`src/rtl/onehot_bitmap_builder_pkg.sv`:
```
// Shared types and constants for the one-hot bitmap builder.
// FSM encoding and count-width helper.
package onehot_bitmap_builder_pkg;

    typedef enum logic {
        ACCUM = 1'b0,
        HOLD  = 1'b1
    } state_t;

    // Width needed to hold a count from 0 to w inclusive.
    function automatic int cnt_width(input int w);
        return $clog2(w + 1);
    endfunction

endpackage

```
`src/rtl/onehot_bitmap_builder_if.sv`:
```
// Index-token input stream and bitmap output stream.
// master drives tokens / takes bitmaps, slave is the builder.
interface onehot_bitmap_builder_if #(
    parameter int W = 16
);
    import onehot_bitmap_builder_pkg::*;

    localparam int IDX_W = $clog2(W);
    localparam int CNT_W = cnt_width(W);

    logic             in_valid;
    logic             in_ready;
    logic [IDX_W-1:0] in_index;
    logic             in_last;
    logic             out_valid;
    logic             out_ready;
    logic [W-1:0]     out_bitmap;
    logic [CNT_W-1:0] out_count;
    logic             out_dup;
    logic             out_oob;

    modport master (
        output in_valid, in_index, in_last, out_ready,
        input  in_ready, out_valid, out_bitmap,
        input  out_count, out_dup, out_oob
    );

    modport slave (
        input  in_valid, in_index, in_last, out_ready,
        output in_ready, out_valid, out_bitmap,
        output out_count, out_dup, out_oob
    );

endinterface

```
`src/rtl/onehot_bitmap_builder_decoder.sv`:
```
// Index to one-hot decoder, counterpart of the priority encoder.
// Indices >= W decode to all-zero with in_range low.
module onehot_decoder #(
    parameter int W = 16
) (
    input  logic [$clog2(W)-1:0] in_index,
    output logic [W-1:0]         onehot,
    output logic                 in_range
);

    assign in_range = (32'(in_index) < W);
    assign onehot   = in_range ? (W'(1) << in_index) : '0;

endmodule

```
`src/rtl/onehot_bitmap_builder.sv`:
```
// Accumulates index tokens into a W-bit bitmap, one frame per in_last.
// Optional BITMAP_BUILDER_OVERLAP_EN: accept the next frame's first token during the output handshake.
module onehot_bitmap_builder
    import onehot_bitmap_builder_pkg::*;
#(
    parameter int W = 16
) (
    input logic clk,
    input logic rst,
    onehot_bitmap_builder_if.slave bus
);

    localparam int CNT_W = cnt_width(W);

    state_t           state;
    logic [W-1:0]     bitmap;
    logic [CNT_W-1:0] count;
    logic             dup;
    logic             oob;

    logic [W-1:0]     onehot;
    logic             in_range;
    logic             already;
    logic             accept;
    logic             release_out;

    onehot_decoder #(.W(W)) u_dec (
        .in_index (bus.in_index),
        .onehot   (onehot),
        .in_range (in_range)
    );

`ifdef BITMAP_BUILDER_OVERLAP_EN
    assign bus.in_ready = (state == ACCUM) | bus.out_ready;
`else
    assign bus.in_ready = (state == ACCUM);
`endif

    assign bus.out_valid  = (state == HOLD);
    assign bus.out_bitmap = bitmap;
    assign bus.out_count  = count;
    assign bus.out_dup    = dup;
    assign bus.out_oob    = oob;

    assign already     = |(bitmap & onehot);
    assign accept      = bus.in_valid & bus.in_ready;
    assign release_out = bus.out_valid & bus.out_ready;

    // Frame FSM plus bitmap, distinct count and sticky error flags.
    always_ff @(posedge clk) begin
        if (rst) begin
            state  <= ACCUM;
            bitmap <= '0;
            count  <= '0;
            dup    <= 1'b0;
            oob    <= 1'b0;
        end else begin
            case (state)
                ACCUM: begin
                    if (accept) begin
                        if (!in_range) begin
                            oob <= 1'b1;
                        end else if (already) begin
                            dup <= 1'b1;
                        end else begin
                            bitmap <= bitmap | onehot;
                            count  <= count + CNT_W'(1);
                        end
                        if (bus.in_last) begin
                            state <= HOLD;
                        end
                    end
                end
                HOLD: begin
                    if (release_out) begin
`ifdef BITMAP_BUILDER_OVERLAP_EN
                        if (accept) begin
                            bitmap <= onehot;
                            count  <= CNT_W'(in_range);
                            dup    <= 1'b0;
                            oob    <= ~in_range;
                            state  <= bus.in_last ? HOLD : ACCUM;
                        end else begin
                            bitmap <= '0;
                            count  <= '0;
                            dup    <= 1'b0;
                            oob    <= 1'b0;
                            state  <= ACCUM;
                        end
`else
                        bitmap <= '0;
                        count  <= '0;
                        dup    <= 1'b0;
                        oob    <= 1'b0;
                        state  <= ACCUM;
`endif
                    end
                end
                default: state <= ACCUM;
            endcase
        end
    end

endmodule

```
`src/flat_wrapper.sv`:
```
// flat-port wrapper written by rule: the top's interface ports become plain ports
module onehot_bitmap_builder_flat import onehot_bitmap_builder_pkg::*;
#(
    parameter int W = 16
)
  (clk, rst, bus_in_valid, bus_in_index, bus_in_last, bus_out_ready, bus_in_ready, bus_out_valid, bus_out_bitmap, bus_out_count, bus_out_dup, bus_out_oob);
  onehot_bitmap_builder_if #(.W(W)) bus_i ();
  input logic clk;
  input logic rst;
  input wire logic [$bits(bus_i.in_valid)-1:0] bus_in_valid;
  input wire logic [$bits(bus_i.in_index)-1:0] bus_in_index;
  input wire logic [$bits(bus_i.in_last)-1:0] bus_in_last;
  input wire logic [$bits(bus_i.out_ready)-1:0] bus_out_ready;
  output wire logic [$bits(bus_i.in_ready)-1:0] bus_in_ready;
  output wire logic [$bits(bus_i.out_valid)-1:0] bus_out_valid;
  output wire logic [$bits(bus_i.out_bitmap)-1:0] bus_out_bitmap;
  output wire logic [$bits(bus_i.out_count)-1:0] bus_out_count;
  output wire logic [$bits(bus_i.out_dup)-1:0] bus_out_dup;
  output wire logic [$bits(bus_i.out_oob)-1:0] bus_out_oob;
  assign bus_i.in_valid = bus_in_valid;
  assign bus_i.in_index = bus_in_index;
  assign bus_i.in_last = bus_in_last;
  assign bus_i.out_ready = bus_out_ready;
  assign bus_in_ready = bus_i.in_ready;
  assign bus_out_valid = bus_i.out_valid;
  assign bus_out_bitmap = bus_i.out_bitmap;
  assign bus_out_count = bus_i.out_count;
  assign bus_out_dup = bus_i.out_dup;
  assign bus_out_oob = bus_i.out_oob;
  onehot_bitmap_builder #(.W(W)) u_core (.clk(clk), .rst(rst), .bus(bus_i));
endmodule
```
`config.mk`:
```
export PLATFORM = asap7
export DESIGN_NAME = onehot_bitmap_builder_flat
export DESIGN_NICKNAME = d
export VERILOG_FILES = /design/src/rtl/onehot_bitmap_builder_pkg.sv /design/src/rtl/onehot_bitmap_builder_if.sv /design/src/rtl/onehot_bitmap_builder_decoder.sv /design/src/rtl/onehot_bitmap_builder.sv /design/src/flat_wrapper.sv
export SDC_FILE = /design/constraint.sdc
export NUM_CORES = 1
export LEC_CHECK = 0
export BUFFER_PORTS_ARGS = -buffer_cell BUFx4_ASAP7_75t_R
export CAP_MARGIN = 20
export CORE_MARGIN = 1.5
export CORE_UTILIZATION = 43
export CORNER = WC
export CTS_CLUSTER_DIAMETER = 20
export DETAILED_ROUTE_END_ITERATION = 10
export PLACE_DENSITY = 0.71
export SYNTH_ARGS = -nofsm -noshare
export SYNTH_HDL_FRONTEND = slang
export SYNTH_HIERARCHICAL = 1
export SYNTH_MINIMUM_KEEP_SIZE = 0
export SYNTH_SLANG_ARGS = --single-unit
```
`constraint.sdc`:
```
# times in ps, capacitances in fF
create_clock -name clk -period 515 [get_ports clk]
set_input_delay 25.75 -clock clk [delete_from_list [all_inputs] [get_ports clk]]
set_output_delay 25.75 -clock clk [all_outputs]
set_load 2 [all_outputs]
```
After elaboration in Yosys (flattened, before gate mapping)
Cells that the tools add are included.
Word-level totals
  logic and storage cells: 37
  bits in registers: 24
Cells by class
  reduce and logical (&&, ||, !) cells: 4
  eq/ne operators: 4
  bitwise logic cells: 5
  shifts and indexed selects: 1
  muxes and demuxes: 17
  add/sub/neg operators: 1
Operators with widths (count)
  $mux W16: 3
  $pmux W16 S2: 1
  $and A16 B16 Y16: 1
  $or A16 B16 Y16: 1
  $reduce_or A16 Y1: 1
  $shl A1 B4 Y16 const A: 1
  $mux W5: 3
  $pmux W5 S2: 1
  $ne A2 B2 Y1 const B: 4
  $mux W1: 7
  $reduce_and A3 Y1: 2
  $add A5 B1 Y5 const B: 1
  $pmux W1 S2: 2
  $and A1 B1 Y1: 2
  $reduce_and A2 Y1: 1
  $not A1 Y1: 1

Logic depth before layout (Yosys ltp)
Gate-level depths: netlist (run 1).
  depth after elaboration: 6
  gate-level depth with buffers: 10
  gate-level depth less buffers: 8

By module
Netlist (run 1), hierarchy kept.
By module, submodules not included
  onehot_bitmap_builder: seq. area each 6.998 sq um, area each 16.957 sq um, instances 1, cells an instance 131
  onehot_decoder: seq. area each 0.000 sq um, area each 3.470 sq um, instances 1, cells an instance 28

Worst setup path before layout (run 1)
Ideal clock, no wire load.
  kind: input -> register
  from: input port bus_in_index[0]
  to: register u_core.bitmap[4], in the netlist u_core/bus.out_bitmap[4]
  data arrival time: 382.7 ps
  library setup time: 27.7 ps
  buffers on the path: 2
  required time: 487.3 ps
  stages: 10
  path slack: 104.6 ps
  path through: BUFx6f NOR2x2 AND2x2 AO22x1 AO221x1 OR3x2 NOR3x2 BUFx6f AO21x1 AND2x4
On the way
  cells in the longest elaborated chain, start to end: 5
  elaborated cells between the ends (all ways): 9
RTL lines
  from (decl): RTL line flat_wrapper.sv:11  | input wire logic [$bits(bus_i.in_index)-1:0] bus_in_index;
  $shl A1 B4 Y16: RTL line onehot_bitmap_builder_decoder.sv:12  | assign onehot = in_range ? (W'(1) << in_index) : '0;
  net u_core.onehot[0]: RTL line onehot_bitmap_builder.sv:21  | logic [W-1:0] onehot;
  $and A16 B16 Y16: RTL line onehot_bitmap_builder.sv:45  | assign already = |(bitmap & onehot);
  $reduce_or A16 Y1: RTL line onehot_bitmap_builder.sv:45
  $ne A2 B2 Y1 (no line)
  $reduce_and A3 Y1 (no line)
  to (signal assigned): RTL line onehot_bitmap_builder.sv:66  | bitmap <= bitmap | onehot;
  to (decl): RTL line onehot_bitmap_builder.sv:16  | logic [W-1:0] bitmap;
The timed path passes the listed nets, and every way through them passes these cells. The select of a mux whose other input is x is not followed.
A chain may end at the register's enable or synchronous reset.

Final worst setup path (run 1)
  from: register u_core.bitmap[0], in the netlist u_core/bus.out_bitmap[0]
  to: register u_core.count[2], in the netlist u_core/bus.out_count[2]
On the way
  cells in the longest elaborated chain, start to end: 4
RTL lines
  $and A16 B16 Y16: RTL line onehot_bitmap_builder.sv:45
  $reduce_or A16 Y1: RTL line onehot_bitmap_builder.sv:45
  $ne A2 B2 Y1 (no line)
  $reduce_and A3 Y1 (no line)
  to (signal assigned): RTL line onehot_bitmap_builder.sv:67  | count <= count + CNT_W'(1);
  to (decl): RTL line onehot_bitmap_builder.sv:17  | logic [CNT_W-1:0] count;
Every way passes these cells.

==> summary by stage, run 1 <==
Outcome
The run finished with clean final reports.

Routing
Dividing the detail-routed wire length by the instance count gives 1.577 um. The number of optimization iterations in the first detailed-route pass is 2. The detailed router finished its first iteration with 23 violations. The total detailed-routing wirelength is 380 um.

Once detail routing completed, the nets flagged for antenna violations numbered 0. The routed layout has between 1000 and 1500 vias. After detailed routing, the number of remaining DRC violations is 0. Using the TritonRoute via totals, the vias-per-cell ratio works out to between 5 and 6.

Worst setup path
The element type at the critical path start is a register. The critical path class is reg -> reg. The library cell contributing the largest single delay on the critical path is DFFHQNx1_ASAP7_75t_R. The critical path goes through INVx3 -> AO22x1 -> AO221x1 -> OR3x2 -> NOR3x2 -> OA211x2 -> OA21x2. The worst setup path startpoint is u_core/bus.out_bitmap[0].

The peak fanout along the critical path is 22. The capture instance of the worst register-to-register path is u_core/bus.out_count[2]. The critical path's largest stage delay is around 95 ps. Measured in cells, the most critical reg-to-reg path has a length of 7. STA classifies the critical path endpoint as a register. Following the worst setup path forward leads to its endpoint at u_core/bus.out_count[2]. STA puts the critical path data arrival time at 498 ps. The data required time of the worst path is around 570 ps. The worst register-to-register path begins at u_core/bus.out_bitmap[0].

The reg-to-reg setup timing slack is just under 70 ps.

Synth
In the synthesized netlist, the number of instances is 159. The netlist uses 32 different library cells. The number of synthesized register bits is 24. The share of synthesized area occupied by flip-flops and latches is 34.26%. In this run the cell area of the synthesized design comes to 20.43 um2. A synthesized cell averages 0.1285 um2. Sorting the synthesized cells by area gives the leading types as DFFHQNx1_ASAP7_75t_R 34%, AO21x1_ASAP7_75t_R 7.7%, AND2x2_ASAP7_75t_R 6.0%, AND4x2_ASAP7_75t_R 5.1%, AND2x4_ASAP7_75t_R 5.0%. The top-area cell type share of the netlist area is 34.26%.

The most common flop cell mapped by yosys is DFFHQNx1_ASAP7_75t_R. After synthesis, the share of flip-flops with an asynchronous set or reset is 0%. The biggest area consumer among synthesized cells is DFFHQNx1_ASAP7_75t_R. For this run, the number of Yosys warnings is 34. The number of nets produced by synthesis is 168.

Placement
The count of buffers added on input and output ports is 33. The last weighted congestion value of the routability-driven placer is 0.4990. After legalization and detailed placement, the total HPWL measured 310.2 um.

Die
The floorplan has 25 rows. The boundary pin count is 34. The total die area is 97.85 um2. The die is 9.892 um wide.

Measured along the y axis, the die boundary spans 9.892 um. The area of the placeable core is around 46 um2. For this configuration, the core starts out at a cell density of 44.13%.

Global routing
The first global-routing pass estimated 621 um of wire. The remaining global-route overflow is 0. Entering global routing, the biggest net connects 23 pins.

Global routing consumed, over all layers together, 4.832% of the routing resources. The number of global-route vias before repair is 1372.

Power and ir drop
The part of the power in registers is 58.4%. The areal power density over the cells is 3188 nW/um2. The maximum vdd drop is roughly 0.00072 V. The fraction of power consumed by combinational cells is 20.2%. The switching portion of total power is 26.93%. The internal portion of the total power is between 0.00005 and 0.00006 W.

The net switching power of the design is 0.00002095 W. The share of total power dissipated in the clock network is 21.4%. The standby leakage power is 402.3 nW.

Timing
The clock period could shrink to 445.9 ps. Adding up every negative setup slack in the final design gives 0 ps. The count of endpoints failing hold in the final timing report is 0. The number of max-slew violations in the final report came to 0. The final critical path takes up 86.58% of the cycle. Setup repair after global routing left no endpoint under its margin. For this run, the top clock speed supported by timing is between 2000 and 2500 MHz. At the pin with the least slew margin, the transition time is 130.5 ps. Setup violations remaining at the end of the flow were counted as 0. Between clock sinks in the finished design, the worst skew comes to approximately 7.4 ps.

In this run the tightest slew margin relative to its limit is around three fifths. Final hold analysis gives a worst-case slack of 13.87 ps.

CTS
In this run the post-CTS setup repair buffer count came out at 0. The maximum buffer depth of the clock tree is 2. The clock net sink count is 24. The clock latency on the worst-skew pair is between 70 and 80 ps. The count of cells resized by post-cts repair is 0.

Clock tree synthesis inserted a total of 3 buffers. The tree is rooted in a BUFx2_ASAP7_75t_R. CTS built an H-tree with a depth of 1.

Buffers inserted to repair hold after CTS numbered 3. Clock-pin slew was measured on the worst setup and hold paths at 59 ps. TritonCTS built the clock tree.

Run
The count of max-cap constraint violations is 0.

Finish
At the end of the flow, the number of nets in the layout was approximately 200. The repair_antennas step left the layout with diodes totalling 0. The ratio of cells with drive above 1 in the final layout is between 50% and 60%. Relative to the synthesized area, the layout overhead comes to 19.48%.

Min path
The cell count of the worst hold path is 4. The startpoint identified for the worst hold timing path is rst. The path class of the lowest-slack min-delay path is in -> reg.
## cell usage in the layout, fill, tap and decap left out, types with 3 or more instances in the layout
cell	instances
INVx3_ASAP7_75t_R	4
AND3x1_ASAP7_75t_R	3
INVx2_ASAP7_75t_R	5
BUFx4_ASAP7_75t_R	33
BUFx2_ASAP7_75t_R	7
INVx1_ASAP7_75t_R	17
AND2x2_ASAP7_75t_R	14
AND4x2_ASAP7_75t_R	9
AO21x1_ASAP7_75t_R	18
NOR2x2_ASAP7_75t_R	3
NOR2x1_ASAP7_75t_R	5
AO22x1_ASAP7_75t_R	6
OA21x2_ASAP7_75t_R	7
AND2x4_ASAP7_75t_R	7
DFFHQNx1_ASAP7_75t_R	24
AOI21x1_ASAP7_75t_R	4
AND3x2_ASAP7_75t_R	6
## area by class of cell
cell class,instances,area [um2]
Timing Repair Buffer,38,3.747
Clock buffer,3,0.2187
Tie cell,1,0.04374
Multi-Input combinational cell,95,10.24
Inverter,30,1.706
Sequential cell,24,6.998
Fill cell,264,21.88
Tap cell,50,1.458
## through the flow
stage / instance area (um2) / instances / utilization (%) / setup slack (ps) / power (W)
global placement: 23.97 / 235 / 51.78 / 47.60 / 0.00006258
CTS: 24.41 / 241 / 52.72 / 69.99 / 0.00007859
detailed placement: 23.97 / 235 / 51.78 / 36.71 / 0.00006286
global route: 24.41 / 241 / 52.72 / 54.51 / 0.00008041
floorplan: 20.43 / 159 / - / 104.6 / 0.00006060
finish: 24.41 / 241 / 52.72 / 69.10 / 0.00007780
## routing by layer
layer / global-route usage, % / wire length, um
M7: 0 / 0
M6: 0 / 0
M5: 1.277 / 8
M4: 1.849 / 26
M3: 9.539 / 187
M2: 10.76 / 158
## flip-flops by register name (all words and copies together), names as in the netlist
name / count
u_core/bus.out_bitmap: 16
u_core/bus.out_count: 5
u_core/bus.out_dup: 1
u_core/bus.out_oob: 1
u_core/bus.out_valid: 1
## cells in the mapped netlist, drive strengths merged, types with 2 or more instances
cell    number
AO221        2
BUF          9
AND3         9
AND4         9
AOI21        4
OA21         7
NOR2         8
DFFHQN      24
INV         30
AO22         6
OR3          3
AND2        21
AO21        18
## power groups by stage
stage	sequential [W]	clock (W)	combinational, W
6_report	0.0000455	0.0000166	0.0000157
3_5_place_dp	0.0000474	0	0.0000155
5_1_grt	0.0000456	0.0000183	0.0000165
3_3_place_gp	0.0000473	0	0.0000152
4_1_cts	0.0000455	0.0000173	0.0000158
2_1_floorplan	0.0000473	0	0.0000133
## how the worst min path moves through the flow
stage	end	slack [ps]
3_3_place_gp	u_core/bus.out_count[0]	55
5_1_grt	u_core/bus.out_count[0]	9
2_1_floorplan	u_core/bus.out_count[0]	17
3_5_place_dp	u_core/bus.out_count[0]	55
4_1_cts	u_core/bus.out_oob	11
6_report	u_core/bus.out_count[4]	14
## critical path, delay by kind of cell, from the launching register on
| family | cells | cell delay (ps) |
|---|---|---|
| compound gates | 4 | 179 |
| simple gates | 2 | 135 |
| buf+inv | 1 | 17 |
| flops | 1 | 95 |
## logic make-up after synthesis
| family | after synthesis | share of synthesized area [%] |
|---|---|---|
| other | 1 | 0.2141 |
| and+or+nand+nor | 55 | 29.48 |
| buffers and inverters | 39 | 15.42 |
| AOI/OAI and AO/OA | 40 | 20.63 |
| DFF | 24 | 34.26 |
No activity file was read; power rests on OpenSTA's default activity.
==> inputs of run 2 (changes only) <==
--- a/config.mk
+++ b/config.mk
@@ -12,7 +12,7 @@
 export CORNER = WC
 export CTS_CLUSTER_DIAMETER = 20
 export DETAILED_ROUTE_END_ITERATION = 10
-export PLACE_DENSITY = 0.71
+export PLACE_DENSITY = 0.67
 export SYNTH_ARGS = -nofsm -noshare
 export SYNTH_HDL_FRONTEND = slang
 export SYNTH_HIERARCHICAL = 1
==> summary by stage, run 2 (synthesis gave the netlist of run 1 again) <==
Outcome
The flow ran to the end, and the final reports show no timing, DRC or antenna violations.

Power and ir drop
The fraction of power consumed by combinational cells is 18.9% (-1.3 points). The part of the power in registers is 55.6% (-2.8 points). The internal power was 0.00005895 W (+4.4%).

The maximum vdd drop is 0.0008983 V (+25%). The net switching power of the design is 0.00002249 W (+7.3%). The switching portion of total power was 27.48% (+0.55 points). The standby leakage power was 401.4 nW (-0.22%). The proportion of power drawn by the clock network was 25.5% (+4.1 points).

The areal power density over the cells is 3359 nW/um2 (+5.4%).

Placement
The number of cells in the design after placement is 233 (-0.85%). The count of buffers from port buffering is 33 (unchanged). The post-placement worst setup slack is 31.09 ps (-5.618 ps). The post-detailed-placement half-perimeter wirelength is 297.2 um (-4.2%). The last weighted congestion value of the routability-driven placer is 0.4999 (+0.18%).

Die
The total die area is 97.85 um2 (unchanged). The standard-cell row count is 25 (unchanged). The area of the placeable core was 46.29 um2 (unchanged).

The overall die width is 9.892 um (unchanged). The boundary pin count was 34 (unchanged). The initial standard-cell utilization of the core is 44.13% (unchanged). The floorplan die height is 9.892 um (unchanged).

CTS
The number of buffers inserted by post-CTS setup repair is 0 (unchanged). The clock latency on the worst-skew pair is 74 ps (+3 ps). The clock-pin slew on the worst setup and hold paths is 65 ps (+6 ps).

The number of buffers inserted for hold repair after clock tree synthesis is 3 (unchanged). The maximum buffer depth of the clock tree was 2 (unchanged). The CTS buffer count came to 3 (unchanged).

The count of cells resized by post-cts repair came to 0 (unchanged). TritonCTS built the clock tree. The CTS root buffer is BUFx2_ASAP7_75t_R. The count of H-tree levels built during CTS is 1 (unchanged). The clock net sink count is 24 (unchanged).

Min path
The path class of the tightest hold or removal check is in -> reg.

Routing
The total detailed-routing wirelength is 379 um (-0.26%). The M3 routed wirelength is 185 um (-1.1%). The average detailed-routed wire length per instance was 1.579 um (+0.15%).

The routed length on M2 came to 149 um (-5.7%). The post-route DRC violation count is 0 (unchanged). The total number of vias is 1457 (+3.6%). The number of optimization iterations in the first detailed-route pass is 3 (+1). The DRC violation total after the first TritonRoute iteration is 13 (-43%). The detailed-routed wire length on M4 is 33 um (+27%). The via-per-instance ratio was 6.071 (+4.0%). The count of antenna-violating nets left after detailed routing is 0 (unchanged). Signal routing reaches up to M5.

Timing
The final period demand of the worst path came to 457.3 ps (+11.43 ps). The accumulated negative setup slack is 0 ps (unchanged). The headroom to the max-slew limit is 20.53% (-39 points). The total of endpoints with negative setup slack in the final report came to 0 (unchanged). The final period utilization is 88.80% (+2.2 points). The number of max-slew violations in the final report is 0 (unchanged). The worst clock skew came to 6.641 ps (-0.7690 ps). The highest achievable clock rate is 2187 MHz (-2.5%). The count of endpoints failing hold in the final timing report is 0 (unchanged).

Setup repair after global routing left no endpoint under its margin. The transition time at the pin with the least slew margin is 254.3 ps (+123.8 ps). The worst path setup slack after routing is 57.67 ps (-11.43 ps).

The worst hold slack across all endpoints is 9.827 ps (-4.040 ps).

Finish
The flip-flop count of the largest register, all copies and words added was 16 (unchanged). Leaving out fill and tap cells, the most frequent cell in the layout is BUFx4_ASAP7_75t_R. In the layout the commonest cells are 33 x BUFx4_ASAP7_75t_R, 24 x DFFHQNx1_ASAP7_75t_R, 18 x AO21x1_ASAP7_75t_R.

The number of cells in the finished layout apart from fillers is 240 (-0.41%). The ratio of cells with drive above 1 in the final layout is 54.74% (-0.24 points). The antenna diode count was 0 (unchanged).

The end-of-flow core utilization is 52.63% (-0.095 points). The final net count was 200 (-0.99%). The signed area change from the synthesized netlist to the final layout is 19.27%.

Worst setup path
The critical path's largest stage delay is 98 ps (+2 ps). The peak fanout along the critical path is 23 (+4.5%). The worst setup path is launched from a register. The data arrival time of the critical path is 511 ps (+13 ps). The data required time of the worst path is 569 ps (+2 ps). The element type at the critical path end is a register. The setup path with the least slack is of type reg -> reg. Walking the worst path, the cells encountered are INVx3 -> AO22x1 -> AO221x1 -> OR3x2 -> NOR3x2 -> OA211x2 -> OA21x2. The library cell contributing the largest single delay on the critical path is DFFHQNx1_ASAP7_75t_R.

Global routing
The remaining global-route overflow was 0 (unchanged). The global routing usage summed across all routing layers came to 4.805% (-0.027 points). The number of global-route vias before repair came to 1328 (-3.2%). The pin count of the biggest net entering global routing is 24 (+4.3%). The first-pass GRT wire length came to 617 um (-0.64%).

Run
The count of max-cap constraint violations is 0 (unchanged).
==> run 2: cell count changes in the layout (fill, tap and decap cells not counted) <==
cell | previous run | this run
BUFx2_ASAP7_75t_R | 7 | 6
BUFx3_ASAP7_75t_R | 1 | 0
BUFx4f_ASAP7_75t_R | 0 | 1
==> run 2: layout make-up <==
type / count / area [um2]
fillers: 243 / 21.93
multi-input cells: 95 / 10.24
flip-flops and latches: 24 / 6.998
repair buffers: 36 / 3.587
inverters: 30 / 1.706
well taps: 50 / 1.458
clock buffers: 4 / 0.3353
tie cells: 1 / 0.04374
==> run 2: path summary, 6_finish.rpt <==
| check | start | slack (ps) | cells after the start | end |
|---|---|---|---|---|
| max reg2reg | u_core/bus.out_bitmap[0] | 58 | 7 | u_core/bus.out_count[2] |
| min reg2reg | u_core/bus.out_dup | 101 | 2 | u_core/bus.out_dup |
| min | bus_out_ready | 10 | 4 | u_core/bus.out_oob |
| max | u_core/bus.out_bitmap[0] | 58 | 7 | u_core/bus.out_count[2] |
==> run 2: metrics by stage <==
step,total power [W],area [um2]
after floorplan,0.00006060,20.43
after global placement,0.00006235,23.81
after detailed placement,0.00006249,23.81
after CTS,0.00008218,24.36
after global routing,0.00008417,24.36
final,0.00008184,24.36
==> run 2: per-layer routing <==
metal / vias up / GRT usage, %
M1: 586 / -
M2: 776 / 10.16
M3: 72 / 9.570
M4: 23 / 2.260
M5: 0 / 1.362
M6: 0 / 0
M7: - / 0
==> run 2: worst max-delay path: cells and delay by family, from the launching register on <==
| family | cells | cell delay [ps] |
|---|---|---|
| AOI/OAI and AO/OA | 4 | 181 |
| buffers and inverters | 1 | 16 |
| DFF | 1 | 98 |
| and+or+nand+nor | 2 | 140 |
==> run 2: power by group through the flow <==
stage           clock, W  combinational, W  sequential, W
2_1_floorplan          0         0.0000133      0.0000473
4_1_cts        0.0000212         0.0000155      0.0000455
5_1_grt        0.0000224         0.0000162      0.0000456
6_report       0.0000209         0.0000155      0.0000455
3_3_place_gp           0         0.0000150      0.0000473
3_5_place_dp           0         0.0000152      0.0000473
==> inputs of run 3 (changes only) <==
--- a/config.mk
+++ b/config.mk
@@ -8,11 +8,12 @@
 export BUFFER_PORTS_ARGS = -buffer_cell BUFx4_ASAP7_75t_R
 export CAP_MARGIN = 20
 export CORE_MARGIN = 1.5
-export CORE_UTILIZATION = 43
+export CORE_UTILIZATION = 45
 export CORNER = WC
+export CTS_BUF_LIST = BUFx4_ASAP7_75t_R
 export CTS_CLUSTER_DIAMETER = 20
 export DETAILED_ROUTE_END_ITERATION = 10
-export PLACE_DENSITY = 0.67
+export PLACE_DENSITY = 0.69
 export SYNTH_ARGS = -nofsm -noshare
 export SYNTH_HDL_FRONTEND = slang
 export SYNTH_HIERARCHICAL = 1
==> summary by stage, run 3 (synthesis gave the netlist of run 1 again) <==
Timing
The total of endpoints with negative setup slack in the final report is 0 (unchanged). The final period demand of the worst path is 449.1 ps (-8.223 ps). The highest achievable clock rate is 2227 MHz (+1.8%). The transition time at the pin with the least slew margin came to 132.9 ps (-121.3 ps).

Setup repair after global routing left no endpoint under its margin. The worst clock skew was 4.694 ps (-1.947 ps). The final period utilization is 87.21% (-1.6 points). The worst hold slack across all endpoints is 13.68 ps (+3.853 ps). The count of endpoints failing hold in the final timing report is 0 (unchanged). The number of max-slew violations in the final report came to 0 (unchanged). The accumulated negative setup slack was 0 ps (unchanged). The headroom to the max-slew limit is 58.46% (+38 points).

Finish
The total non-filler cell area in the finished layout is 24.36 um2 (unchanged). The signed area change from the synthesized netlist to the final layout is 19.27% (unchanged). The most common library cell in the layout ignoring fill and taps is BUFx4_ASAP7_75t_R. The footprint of the multi-input gates was 10.24 um2 (unchanged). The antenna diode count is 0 (unchanged). The ratio of cells with drive above 1 in the final layout is 54.74% (unchanged). The end-of-flow core utilization is 56.15% (+3.5 points). The count of filler cells inserted in the layout is 242 (-0.41%). The final net count is 201 (+0.50%).

Leaving out fill and tap cells, the most frequent cells in the layout are 36 x BUFx4_ASAP7_75t_R, 24 x DFFHQNx1_ASAP7_75t_R, 18 x AO21x1_ASAP7_75t_R. The flip-flop count of the largest register, all copies and words added is 16 (unchanged). The sequential cell area is 6.998 um2 (unchanged).

Die
The area of the placeable core is 43.39 um2 (-6.3%). The standard-cell row count is 24 (-4.0%). The floorplan die height is 9.737 um (-1.6%).

The total die area is 94.81 um2 (-3.1%). The boundary pin count is 34 (unchanged). The overall die width is 9.737 um (-1.6%). The initial standard-cell utilization of the core is 47.08% (+3.0 points).

Global routing
The M3 track demand over resource came to 9.228% (-0.34 points). The M2 capacity usage during global routing is 11.13% (+0.97 points). The first-pass GRT wire length is 618 um (+0.16%). The number of global-route vias before repair is 1351 (+1.7%). The global routing usage summed across all routing layers was 4.917% (+0.11 points). The pin count of the biggest net entering global routing is 24 (unchanged). The M4 track demand over resource in global routing came to 2.137% (-0.12 points). In this run the most used layer during global routing was M2. The remaining global-route overflow is 0 (unchanged).

Routing
The total detailed-routing wirelength came to 375 um (-1.1%). The routed length on M2 is 154 um (+3.4%). The count of antenna-violating nets left after detailed routing is 0 (unchanged). The average detailed-routed wire length per instance came to 1.576 um (-0.22%).

The detailed-routed wire length on M4 is 37 um (+12%). The M3 routed wirelength is 175 um (-5.4%). The via-per-instance ratio is 5.912 (-2.6%). The DRC violation total after the first TritonRoute iteration is 4 (-9).

The number of optimization iterations in the first detailed-route pass was 2 (-1). The total number of vias is 1407 (-3.4%). The post-route DRC violation count is 0 (unchanged).

Placement
The instance area after placement came to 23.84 um2 (+0.12%). The last weighted congestion value of the routability-driven placer was 0.5015 (+0.32%). The count of buffers from port buffering is 33 (unchanged).

The post-detailed-placement half-perimeter wirelength is 303.9 um (+2.3%).

CTS
The CTS buffer count came to 3 (unchanged). The clock net sink count is 24 (unchanged). The cell sitting at the root of the clock tree is a BUFx4_ASAP7_75t_R. The maximum buffer depth of the clock tree is 2 (unchanged).

TritonCTS built the clock tree. The number of buffers inserted for hold repair after clock tree synthesis came to 3 (unchanged). The number of buffers inserted by post-CTS setup repair is 0 (unchanged). The count of H-tree levels built during CTS is 1 (unchanged). The clock-pin slew on the worst setup and hold paths is 39 ps (-26 ps).

The count of cells resized by post-cts repair came to 0 (unchanged). The clock latency on the worst-skew pair is 76 ps (+3 ps).

Worst setup path
The data required time of the worst path is 574 ps (+5 ps). The worst setup path is launched from a register. The worst setup path is captured at a register.

The critical path is of the reg -> reg type. The peak fanout along the critical path is 23 (unchanged). The data arrival time of the critical path is 508 ps (-3 ps).

Power and ir drop
The switching portion of total power came to 26.33% (-1.1 points). The net switching power of the design is 0.00002156 W (-4.1%). The maximum vdd drop came to 0.0009095 V (+1.3%). The areal power density over the cells is 3361 nW/um2 (about the same).

The standby leakage power came to 403.1 nW (+0.42%). The part of the power in registers came to 55.6% (about the same). The proportion of power drawn by the clock network is 25.4% (about the same). The internal power was 0.00005993 W (+1.7%). The fraction of power consumed by combinational cells is 19.0% (about the same).

Min path
The min-delay analysis places its worst path in the category in -> reg.

Run
The count of max-cap constraint violations is 0 (unchanged).

Outcome
The flow ran to the end, and the final reports show no timing, DRC or antenna violations.
==> run 3: worst paths after layout <==
check / start / to / slack, ps / depth (start not counted)
hold / removal: bus_out_ready / u_core/bus.out_oob / 14 / 4
hold reg to reg: u_core/bus.out_dup / u_core/bus.out_dup / 102 / 2
setup / recovery: u_core/bus.out_bitmap[0] / u_core/bus.out_count[2] / 66 / 7
setup reg to reg: u_core/bus.out_bitmap[0] / u_core/bus.out_count[2] / 66 / 7
==> run 3: area by class of cell <==
cell class	count	share of cell area, %
clock buffers	3	1.257
inverters	30	7.002
multi-input cells	95	42.01
flip-flops and latches	24	28.73
well taps	48	5.745
tie cells	1	0.1795
repair buffers	37	15.08
==> run 3: metal layers <==
layer | up-vias | share of wire, %
M7 | - | 0
M4 | 16 | 9.9
M3 | 79 | 47
M1 | 587 | -
M6 | 0 | 0
M5 | 0 | 2.1
M2 | 725 | 41
==> run 3: metrics by stage <==
step	setup slack, ps	power [W]	std cells
after CTS	65.33	0.00008235	238
final	65.89	0.00008189	238
after floorplan	104.6	0.00006060	159
after global placement	37.89	0.00006252	232
after detailed placement	29.69	0.00006264	232
after global routing	51.28	0.00008388	238
==> run 3: critical path, stage by stage, from the launching register on <==
cell and delay [ps]:
DFFHQNx1_ASAP7_75t_R 91, INVx3_ASAP7_75t_R 16, AO22x1_ASAP7_75t_R 39, AO221x1_ASAP7_75t_R 47, OR3x2_ASAP7_75t_R 66, NOR3x2_ASAP7_75t_R 73
OA211x2_ASAP7_75t_R 64, OA21x2_ASAP7_75t_R 31
==> run 3: power by group through the flow <==
stage               clock network (W)  registers [W]  logic [W]
detailed placement                  0      0.0000473  0.0000153
CTS                         0.0000212      0.0000455  0.0000157
global placement                    0      0.0000473  0.0000152
global route                0.0000220      0.0000455  0.0000163
floorplan                           0      0.0000473  0.0000133
finish                      0.0000208      0.0000455  0.0000156
